## src/rtl/mmio_responder.sv

```systemverilog
// rtl/mmio_responder.sv - data-memory bus responder with LED/switch/cycle/display I/O window
//
// Decodes a 256-byte I/O window at IO_BASE and serves the register file below.
// All other addresses pass through to dmem.
//
//   offset 0x00 LED      RW   [15:0]
//   offset 0x08 SW       RO   debounced switches
//   offset 0x10 SW_EDGE  RW1C rising-edge flags of SW
//   offset 0x18 CYCLE    RW   free-running cycle counter
//   offset 0x20 DISP     RW   [15:0], four BCD digits
//
// Ports:
//   clk            processor clock (mclk)
//   reset          synchronous, active-high
//   addr           bus address from datapath
//   writeData      bus write data from datapath
//   memWrite       bus write enable from datapath
//   memRead        bus read enable from datapath
//   dmem_readData  read data from dmem
//   readData       read data returned to datapath (combinational)
//   dm_writeEnable write enable forwarded to dmem (never for I/O hits)
//   dm_readEnable  read enable forwarded to dmem (never for I/O hits)
//   i_sw           raw asynchronous board switches
//   o_led          LED register
//   o_disp         display register
module mmio_responder #(
    parameter int                N          = 64,
    parameter logic [N-1:0]      IO_BASE    = 64'h8000,
    parameter int                DEB_CYCLES = 16
) (
    input  logic         clk,
    input  logic         reset,
    input  logic [N-1:0] addr,
    input  logic [N-1:0] writeData,
    input  logic         memWrite,
    input  logic         memRead,
    input  logic [N-1:0] dmem_readData,
    output logic [N-1:0] readData,
    output logic         dm_writeEnable,
    output logic         dm_readEnable,
    input  logic [15:0]  i_sw,
    output logic [15:0]  o_led,
    output logic [15:0]  o_disp
);

    localparam int CNT_W = $clog2(DEB_CYCLES) + 1;
    localparam logic [CNT_W-1:0] CNT_MAX = CNT_W'(DEB_CYCLES - 1);

    localparam logic [4:0] SEL_LED     = 5'd0;
    localparam logic [4:0] SEL_SW      = 5'd1;
    localparam logic [4:0] SEL_SW_EDGE = 5'd2;
    localparam logic [4:0] SEL_CYCLE   = 5'd3;
    localparam logic [4:0] SEL_DISP    = 5'd4;

    logic             io_hit;
    logic [4:0]       reg_sel;
    logic             wr_en;
    logic [N-1:0]     io_rdata;

    logic [15:0]      sw_s1;
    logic [15:0]      sw_s2;
    logic [15:0]      cand;
    logic [CNT_W-1:0] cnt;
    logic [15:0]      sw_deb;
    logic [15:0]      sw_deb_nxt;
    logic [15:0]      sw_edge;
    logic [15:0]      edge_clr;
    logic [N-1:0]     cycle;

    // Byte offset within a register is don't-care; the word select is addr[7:3].
    logic unused_addr_lsbs;
    assign unused_addr_lsbs = &{1'b0, addr[2:0]};

    assign io_hit  = (addr[N-1:8] == IO_BASE[N-1:8]);
    assign reg_sel = addr[7:3];
    assign wr_en   = memWrite && io_hit;

    assign dm_writeEnable = memWrite && !io_hit;
    assign dm_readEnable  = memRead  && !io_hit;

    // Debounced value as it will be after this edge; SW_EDGE needs it to flag
    // a rise on the same edge that SW changes.
    always_comb begin
        sw_deb_nxt = sw_deb;
        if ((sw_s2 == cand) && (cnt == CNT_MAX)) begin
            sw_deb_nxt = cand;
        end
    end

    always_comb begin
        edge_clr = 16'h0000;
        if (wr_en && (reg_sel == SEL_SW_EDGE)) begin
            edge_clr = writeData[15:0];
        end
    end

    always_ff @(posedge clk) begin
        if (reset) begin
            sw_s1   <= 16'h0000;
            sw_s2   <= 16'h0000;
            cand    <= 16'h0000;
            cnt     <= '0;
            sw_deb  <= 16'h0000;
            sw_edge <= 16'h0000;
        end else begin
            sw_s1 <= i_sw;
            sw_s2 <= sw_s1;
            // Any change in the synchronized value restarts the stability count.
            if (sw_s2 != cand) begin
                cand <= sw_s2;
                cnt  <= '0;
            end else if (cnt != CNT_MAX) begin
                cnt <= cnt + 1'b1;
            end
            sw_deb <= sw_deb_nxt;
            // Set is ORed in after the clear so a simultaneous rise wins.
            sw_edge <= (sw_edge & ~edge_clr) | (sw_deb_nxt & ~sw_deb);
        end
    end

    always_ff @(posedge clk) begin
        if (reset) begin
            o_led  <= 16'h0000;
            o_disp <= 16'h0000;
            cycle  <= '0;
        end else begin
            if (wr_en && (reg_sel == SEL_LED)) begin
                o_led <= writeData[15:0];
            end
            if (wr_en && (reg_sel == SEL_DISP)) begin
                o_disp <= writeData[15:0];
            end
            if (wr_en && (reg_sel == SEL_CYCLE)) begin
                cycle <= writeData;
            end else begin
                cycle <= cycle + 1'b1;
            end
        end
    end

    // Reads present the current (pre-write) register contents.
    always_comb begin
        io_rdata = '0;
        case (reg_sel)
            SEL_LED:     io_rdata = {{(N-16){1'b0}}, o_led};
            SEL_SW:      io_rdata = {{(N-16){1'b0}}, sw_deb};
            SEL_SW_EDGE: io_rdata = {{(N-16){1'b0}}, sw_edge};
            SEL_CYCLE:   io_rdata = cycle;
            SEL_DISP:    io_rdata = {{(N-16){1'b0}}, o_disp};
            default:     io_rdata = '0;
        endcase
    end

    assign readData = io_hit ? io_rdata : dmem_readData;

endmodule

```

## config.mk

```make
export PLATFORM = ihp-sg13g2
export DESIGN_NAME = mmio_responder
export DESIGN_NICKNAME = d
export VERILOG_FILES = /design/src/rtl/mmio_responder.sv
export SDC_FILE = /design/constraint.sdc
export NUM_CORES = 1
export LEC_CHECK = 0
export ABC_AREA = 1
export BUFFER_PORTS_ARGS = -buffer_cell sg13g2_buf_2
export CORE_MARGIN = 20
export CORE_UTILIZATION = 57
export DETAILED_ROUTE_END_ITERATION = 8
export PLACE_DENSITY = 0.86
export SYNTH_ARGS = -nofsm -noshare
export SYNTH_HDL_FRONTEND = slang
export SYNTH_SLANG_ARGS = --single-unit
```

## constraint.sdc

```tcl
create_clock -name clk -period 7.4 [get_ports clk]
set_clock_uncertainty 0.1 [all_clocks]
set_input_delay 0 -clock clk [delete_from_list [all_inputs] [get_ports clk]]
set_output_delay 0 -clock clk [all_outputs]
set_load 0.01 [all_outputs]
```

==> results by group, run 1 <==
STA
  – Final Hold Violating Endpoints: 0
  – Final worst-path cycle share: 48.1%
  – Pins over their fanout limit: 1
  – Measured slew at the worst slew-check pin: 435 ps
  – Final worst setup slack: 3840 ps
  – Post-Route Hold Slack: 4.83 ps
  – Relative max-transition margin: 82.6%
  – Final-layout setup total negative slack: 0 ps
  – Shortest period the worst path allows: 3560 ps
  – Maximum clock frequency: 281 MHz
  – Final setup violating endpoints: 0
  – Unrepaired setup endpoints after global routing: false
  – Final count of pins violating max slew: 0

Min path
  – Worst hold path startpoint: addr[8]
  – Class of the tightest hold or removal check: in -> reg
  – Hold Path Stages: 6

Routing
  – Wire length on Metal3: 20200 um
  – First-pass detailed-route iteration total: 5
  – Final routed wire length divided by cell count: 26.4 um
  – Final wirelength: 50300 um
  – Number of DRC violations after detailed-routing iteration 0: 718
  – Metal4 layer wire length in the routed design: 3470 um
  – Vias per inst: 5.76
  – Final routed DRC violation total: 0
  – Detailed-routing wirelength on Metal2: 26500 um
  – Routed Antenna Nets: 0
  – Vias after detailed routing: 11000

Power and ir drop
  – Switching power: 396 uW
  – IR Drop Worst-Case VDD: 0.00122 V
  – Switching share of power: 16.1%
  – Internal power consumption: 2.06 mW
  – Power density over the cells: 96.6 mW/mm^2
  – Clock Power Share: 39.1%
  – Portion of total power attributed to combinational logic: 6.4%
  – Lkg Pwr: 538 nW
  – Portion of total power attributed to sequential cells: 54.5%

Clocking
  – Sink count of the clock tree: 181
  – Clk Latency, worst-skew pair: 370 ps
  – Setup Fix Bufs, Post-CTS: 0
  – Clock tree from TritonCTS: done
  – Worst-case clock buffer depth: 3
  – Maximum level of the CTS H-tree: 5
  – TritonCTS buffer count: 49
  – Clock tree root driver cell: sg13g2_buf_8
  – Clock input transition at the sequential cells of the worst setup and hold paths: 30 ps

Synth
  – Count of synthesis-stage warnings from yosys: 1
  – Flop and latch count out of synthesis: 181
  – Portion of the post-synthesis area used by sequential elements: 49.0%
  – Gate count after technology mapping: 1240
  – Synth cell types: 31
  – Average cell area after synthesis: 14.6 um^2
  – Synth Cell Area: 0.0181 mm^2

Floorplan
  – Total Die Area: 0.0476 mm^2
  – Chip Width: 218 um
  – Number of tap cells added at floorplan: 0
  – Starting Density: 58.5%
  – Standard cell core area: 0.0310 mm^2
  – Number of placement rows: 46
  – Die span in y: 218 um
  – I/O pin cnt: 310

Final layout
  – Diode insertion count for antenna repair: 0
  – Area of the multi-input gates: 0.00808 mm^2
  – Layout net count: 2110
  – Synthesis-to-layout area growth: 40.7%
  – Number of inserted filler cells in the final layout: 1188
  – Proportion of layout cells with a drive suffix above 1: 19.3%
  – Sequential Area: 0.00887 mm^2
  – Cell Count, Final, Fillers Out: 1907

Placement
  – Setup slack at placement: 3870 ps
  – Final Wtd Congestion: 0.607
  – Port buffer count: 306
  – Half-perimeter wire length after placement: 37100 um
  – Cells after DPL: 1753

GRT
  – Overall routing resource usage: 13.8%
  – Pin count of the biggest net entering global routing: 17
  – Number of antenna violations at the first check in global routing: 0
  – GRT overflow: 0
  – Number of global-route vias before repair: 10800
  – Global-route wire length before repair: 76500 um

Critical path
  – Slowest stage cell, crit path: sg13g2_nand4_1
  – Cells along the critical path: nand2_2, nor3_2, nand4_1, nor3_2, nand4_1, nor3_2, nand4_1, nor3_2, nand4_1, nor3_2, nand4_1, nor3_2, nand2_1, nand2_1, nor2b_2, nor2b_2
  – Register-to-Register Path Depth: 16
  – Worst path arrival time: 3710 ps
  – Crit path top cell by count: sg13g2_nor3_2
  – Top fanout value on the critical path: 6
  – Critical Path Source: cycle[0]
  – Capturing element type of the critical path: flip-flop
  – Largest stage delay on the critical path: 360 ps
  – Startpoint kind of the worst setup timing path: flip-flop
  – Endpoint required time on the critical path: 7550 ps
  – Crit Path Category: reg -> reg
  – FF-to-FF Start: cycle[0]

Outcome
  – Result of the run: finished, violations left
  – Violations in the final reports: fanout limit

Job
  – Max cap viols: 0
==> synth_stat cells (all sizes together) <==
cell type,count,area [um^2]
nand3b,5,63.5
and2,5,45.4
inv,117,637
or4,1,14.5
nor4,32,359
xnor2,49,711
a21oi,163,1480
xor2,18,261
nor2b,57,535
nor3,20,225
nand2,207,1510
a22oi,25,271
a221oi,7,102
nor2,53,385
and3,3,38.1
o21ai,161,1460
a21o,1,12.7
nand4,17,185
or2,16,145
or3,1,12.7
nand3,19,172
nand2b,10,90.7
dfrbpq,181,8870
tiehi,1,7.26
buf,71,526
==> kinds of logic (layout without fill, tap and decap cells) <==
family,count (synthesis),after routing,share of synthesized area [%]
and+or+nand+nor,446,446,20.9
AOI/OAI and AO/OA,357,357,18.4
buffers and inverters,188,675,6.42
DFF,181,181,49.0
xor gates and xnor gates,67,67,5.37
other,1,181,0.0401
==> metrics by stage <==
stage / total power, mW / instance area [um^2] / util, %
2_1_floorplan: 1.40 / 19400 / -
3_3_place_gp: 1.47 / 22400 / 72.3
3_5_place_dp: 1.47 / 22400 / 72.3
4_1_cts: 2.46 / 25500 / 82.3
5_1_grt: 2.52 / 25500 / 82.3
6_report: 2.46 / 25500 / 82.3
==> worst paths after layout <==
| check | slack, ps | to |
|---|---|---|
| max | 3840 | cycle[61] |
| min | 5 | o_disp[1] |
| max reg2reg | 3840 | cycle[61] |
| min reg2reg | 160 | sw_s2[9] |
==> cells in the final DEF, fill, tap and decap left out, drive strengths merged <==
master / n
tiehi: 181
and2: 5
nand4: 17
buf: 453
nor4: 32
nand2: 207
nor2b: 57
a21oi: 163
nor2: 53
nor3: 20
a221oi: 7
nand3: 19
nand3b: 5
or3: 1
and3: 3
dlygate4sd3: 94
nand2b: 10
xor2: 18
xnor2: 49
inv: 128
a22oi: 25
o21ai: 161
or4: 1
a21o: 1
or2: 16
dfrbpq: 181
==> power groups by stage <==
stage               Combinational, mW  Sequential (mW)  Clock, mW
finish                          0.157             1.34      0.963
global route                    0.170             1.34       1.01
CTS                             0.150             1.34      0.965
detailed placement              0.119             1.35          0
global placement                0.116             1.35          0
floorplan                      0.0525             1.35          0
==> sequential cells by signal, summed over array words and instances (netlist names) <==
signal,count
cycle,64
cand,16
o_disp,16
o_led,16
sw_deb,16
sw_edge,16
sw_s1,16
sw_s2,16
cnt,5
==> area by class of cell <==
type | count | area share [%]
Timing Repair Buffer | 498 | 19.7
Inverter | 117 | 2.50
Sequential cell | 181 | 34.8
Clock inverter | 11 | 0.235
Clock buffer | 49 | 5.90
Tie cell | 181 | 5.16
Multi-Input combinational cell | 870 | 31.7
==> worst max-delay path, delay by kind of cell (launching register included) <==
| family | cells | cell delay [ps] |
|---|---|---|
| and+or+nand+nor | 16 | 3100 |
| DFF | 1 | 230 |
==> repair_timing <==
| item | CTS | global route |
|---|---|---|
| hold buffers | 94 | 0 |
| hold endpoints to repair | 137 | 0 |
| gates resized for setup | 0 | 0 |
==> layer usage <==
metal,part of all wire (%),GRT usage [%],up-vias
Metal1,-,-,5447
Metal4,6.9,0.923,6
Metal2,53,37.0,5040
Metal3,40,19.3,485
Metal5,0.066,0,-
No activity file was read; power rests on OpenSTA's default activity.
==> run 2: changes to the inputs <==
--- a/config.mk
+++ b/config.mk
@@ -8,9 +8,9 @@
 export ABC_AREA = 1
 export BUFFER_PORTS_ARGS = -buffer_cell sg13g2_buf_2
 export CORE_MARGIN = 20
-export CORE_UTILIZATION = 57
+export CORE_UTILIZATION = 54
 export DETAILED_ROUTE_END_ITERATION = 8
-export PLACE_DENSITY = 0.86
+export PLACE_DENSITY = 0.82
 export SYNTH_ARGS = -nofsm -noshare
 export SYNTH_HDL_FRONTEND = slang
 export SYNTH_SLANG_ARGS = --single-unit
==> constraint.sdc (replaced) <==
create_clock -name clk -period 3.65 [get_ports clk]
set_clock_uncertainty 0.1 [all_clocks]
set_input_delay 0 -clock clk [delete_from_list [all_inputs] [get_ports clk]]
set_output_delay 0 -clock clk [all_outputs]
set_load 0.01 [all_outputs]
==> run 2 against run 1 <==
Net effect: the flow still finishes with violations (fanout limit); sequential share of layout area is 0.11 points lower; critical path depth is 1 higher; cell area is 0.31% higher; worst setup slack worse by 3600 ps; sequential power is 100% higher; utilization is 3.6 points lower; non-clock buffer count is 6 higher; combinational power is 100% higher; power is 100% higher; largest power group unchanged; global-route usage is 0.98 points lower; critical path type unchanged; clock power is 100% higher.
==> results by group, run 2 (synthesis gave the netlist of run 1 again) <==
Routing
  – Vias after detailed routing: 10800 (-1.8%)
  – Metal4 layer wire length in the routed design: 2570 um (-26%)
  – First-pass detailed-route iteration total: 5 (unchanged)
  – Final routed DRC violation total: 0 (unchanged)
  – Routed Antenna Nets: 0 (unchanged)
  – Vias per inst: 5.64 (-2.1%)
  – Detailed-routing wirelength on Metal2: 25600 um (-3.5%)
  – Max layer used: Metal5
  – Final wirelength: 48900 um (-2.7%)
  – Wire length on Metal3: 20700 um (+2.4%)
  – Final routed wire length divided by cell count: 25.5 um (-3.0%)
  – Number of DRC violations after detailed-routing iteration 0: 632 (-12%)

Clocking
  – Number of resized instances in the post-cts repair step: 0 (unchanged)
  – Worst-case clock buffer depth: 3 (unchanged)
  – Clock tree root driver cell: sg13g2_buf_8
  – Clock tree from TritonCTS: done
  – Sink count of the clock tree: 181 (unchanged)
  – TritonCTS buffer count: 49 (unchanged)
  – Clk Latency, worst-skew pair: 370 ps (about the same)
  – Maximum level of the CTS H-tree: 5 (unchanged)
  – Clock input transition at the sequential cells of the worst setup and hold paths: 30 ps (about the same)

STA
  – Final count of pins violating max slew: 0 (unchanged)
  – Measured slew at the worst slew-check pin: 644 ps (+209 ps)
  – Final Hold Violating Endpoints: 0 (unchanged)
  – Final worst-path cycle share: 93.1% (+45 points)
  – Pins over their fanout limit: 1 (unchanged)
  – Maximum clock frequency: 294 MHz (+4.7%)
  – Final setup violating endpoints: 0 (unchanged)
  – Shortest period the worst path allows: 3400 ps (-159 ps)
  – Post-Route Hold Slack: 23.4 ps (+18.5 ps)
  – Relative max-transition margin: 74.3% (-8.3 points)

Placement
  – Post-placement cell area: 0.0224 mm^2 (about the same)
  – Port buffer count: 306 (unchanged)
  – Final Wtd Congestion: 0.558 (-8.1%)
  – Half-perimeter wire length after placement: 37500 um (+1.2%)

Critical path
  – Cells along the critical path: nand2_2, nor3_2, nand4_1, nor3_2, nand4_1, nor3_2, nand4_1, nor3_2, nand4_1, buf_4, nor3_2, nand4_1, nor3_2, nand3_1, nand2_1, nor2b_2, nor2b_2
  – Crit Path Category: reg -> reg
  – FF-to-FF Start: cycle[1]
  – Top fanout value on the critical path: 6 (unchanged)
  – Worst path arrival time: 3550 ps (-160 ps)
  – Endpoint of the worst register-to-register path: cycle[63]
  – Endpoint required time on the critical path: 3800 ps (-3750 ps)
  – Reg2Reg Setup Slack: 250 ps (-3590 ps)
  – Slowest stage cell, crit path: sg13g2_nand4_1
  – Capturing element type of the critical path: flip-flop
  – Register-to-Register Path Depth: 17 (+1)
  – Crit path top cell by count: sg13g2_nor3_2
  – Startpoint kind of the worst setup timing path: flip-flop
  – Largest stage delay on the critical path: 330 ps (-30 ps)

Min path
  – Worst hold path startpoint: addr[3]
  – Class of the tightest hold or removal check: in -> reg
  – Destination of the worst hold path: cycle[2]
  – Hold Path Stages: 6 (unchanged)

Floorplan
  – I/O pin cnt: 310 (unchanged)
  – Standard cell core area: 0.0325 mm^2 (+4.9%)
  – Number of placement rows: 47 (+2.2%)
  – Starting Density: 55.7% (-2.7 points)
  – Number of tap cells added at floorplan: 0 (unchanged)
  – Chip Width: 223 um (+2.2%)
  – Die span in y: 223 um (+2.2%)
  – Total Die Area: 0.0498 mm^2 (+4.5%)

GRT
  – Global-route wire length before repair: 73500 um (-3.8%)
  – Number of global-route vias before repair: 10600 (-1.5%)
  – GRT overflow: 0 (unchanged)
  – Pin count of the biggest net entering global routing: 17 (unchanged)
  – Overall routing resource usage: 12.8% (-0.98 points)
  – Number of antenna violations at the first check in global routing: 0 (unchanged)

Final layout
  – Layout net count: 2116 (+0.28%)
  – Most common cell after layout, fill and taps aside: sg13g2_buf_2
  – Synthesis-to-layout area growth: 41.1%
  – Number of inserted filler cells in the final layout: 1339 (+13%)
  – Diode insertion count for antenna repair: 0 (unchanged)
  – Proportion of layout cells with a drive suffix above 1: 19.3% (about the same)
  – Number of flip-flops under the largest register name: 64 (unchanged)
  – Design Area, Final: 0.0256 mm^2 (+0.31%)
  – Largest register by flop count: cycle
  – Commonest cells after routing, fill and taps aside: sg13g2_buf_2 (306), sg13g2_nand2_1 (206), sg13g2_dfrbpq_1 (181), sg13g2_tiehi (181), sg13g2_a21oi_1 (163)

Outcome
  – Violations in the final reports: fanout limit
  – Result of the run: finished, violations left

Job
  – Max cap viols: 0 (unchanged)

Power and ir drop
  – Lkg Pwr: 625 nW (+16%)
  – Power density over the cells: 195 mW/mm^2 (+100%)
  – IR Drop Worst-Case VDD: 0.00425 V (+250%)
==> run 2: cell count changes in the layout (fill, tap and decap cells not counted), sizes merged <==
| cell | change |
|---|---|
| buf | +3 |
| dlygate4sd3 | +3 |
==> run 2: report_power, final <==
group,switching [mW],internal [mW]
registers,0.00811,2.71
clock network,0.636,1.31
logic,0.148,0.166
==> run 2: layout make-up <==
type                    count  area [um^2]  share of cell area, %
flip-flops and latches    181         8870                   34.7
clock buffers              49         1500                   5.89
clock inverters            11         59.9                  0.234
tie cells                 181         1310                   5.14
multi-input cells         870         8080                   31.6
inverters                 117          637                   2.49
repair buffers            504         5100                   20.0
==> run 2: stage by stage <==
stage | worst slack [ps] | instances | util, % | total power, mW | setup TNS [ps]
global route | -27.1 | 1913 | 78.7 | 5.11 | -53.6
detailed placement | 245 | 1754 | 68.9 | 2.98 | 0
CTS | 222 | 1911 | 78.6 | 4.98 | 0
global placement | 434 | 1754 | 68.9 | 2.98 | 0
finish | 253 | 1913 | 78.7 | 4.98 | 0
floorplan | 998 | 1420 | - | 2.85 | 0
==> run 2: how the worst max path moves through the flow <==
| stage | start | to |
|---|---|---|
| after detailed placement | cycle[0] | cycle[61] |
| after global routing | cycle[0] | cycle[63] |
| final | cycle[1] | cycle[63] |
| after CTS | cycle[1] | cycle[61] |
| after global placement | cycle[0] | cycle[61] |
| after floorplan | cycle[0] | cycle[61] |
==> run 2: timing repair <==
| action | 4_1_cts | 5_1_grt |
|---|---|---|
| setup buffers | 0 | 2 |
| endpoints found under the setup margin | 0 | 3 |
| hold endpoints to repair | 153 | 0 |
| hold buffers | 97 | 0 |
==> run 2: critical path: cells and delay by family (launching register included) <==
kind                   cells  cell delay [ps]
and+or+nand+nor           16             2840
buffers and inverters      1              120
DFF                        1              210
==> run 2: layer usage <==
metal | global-route usage [%] | up-vias
Metal5 | 0 | -
Metal1 | - | 5461
Metal4 | 0.383 | 2
Metal3 | 19.0 | 416
Metal2 | 33.4 | 4903
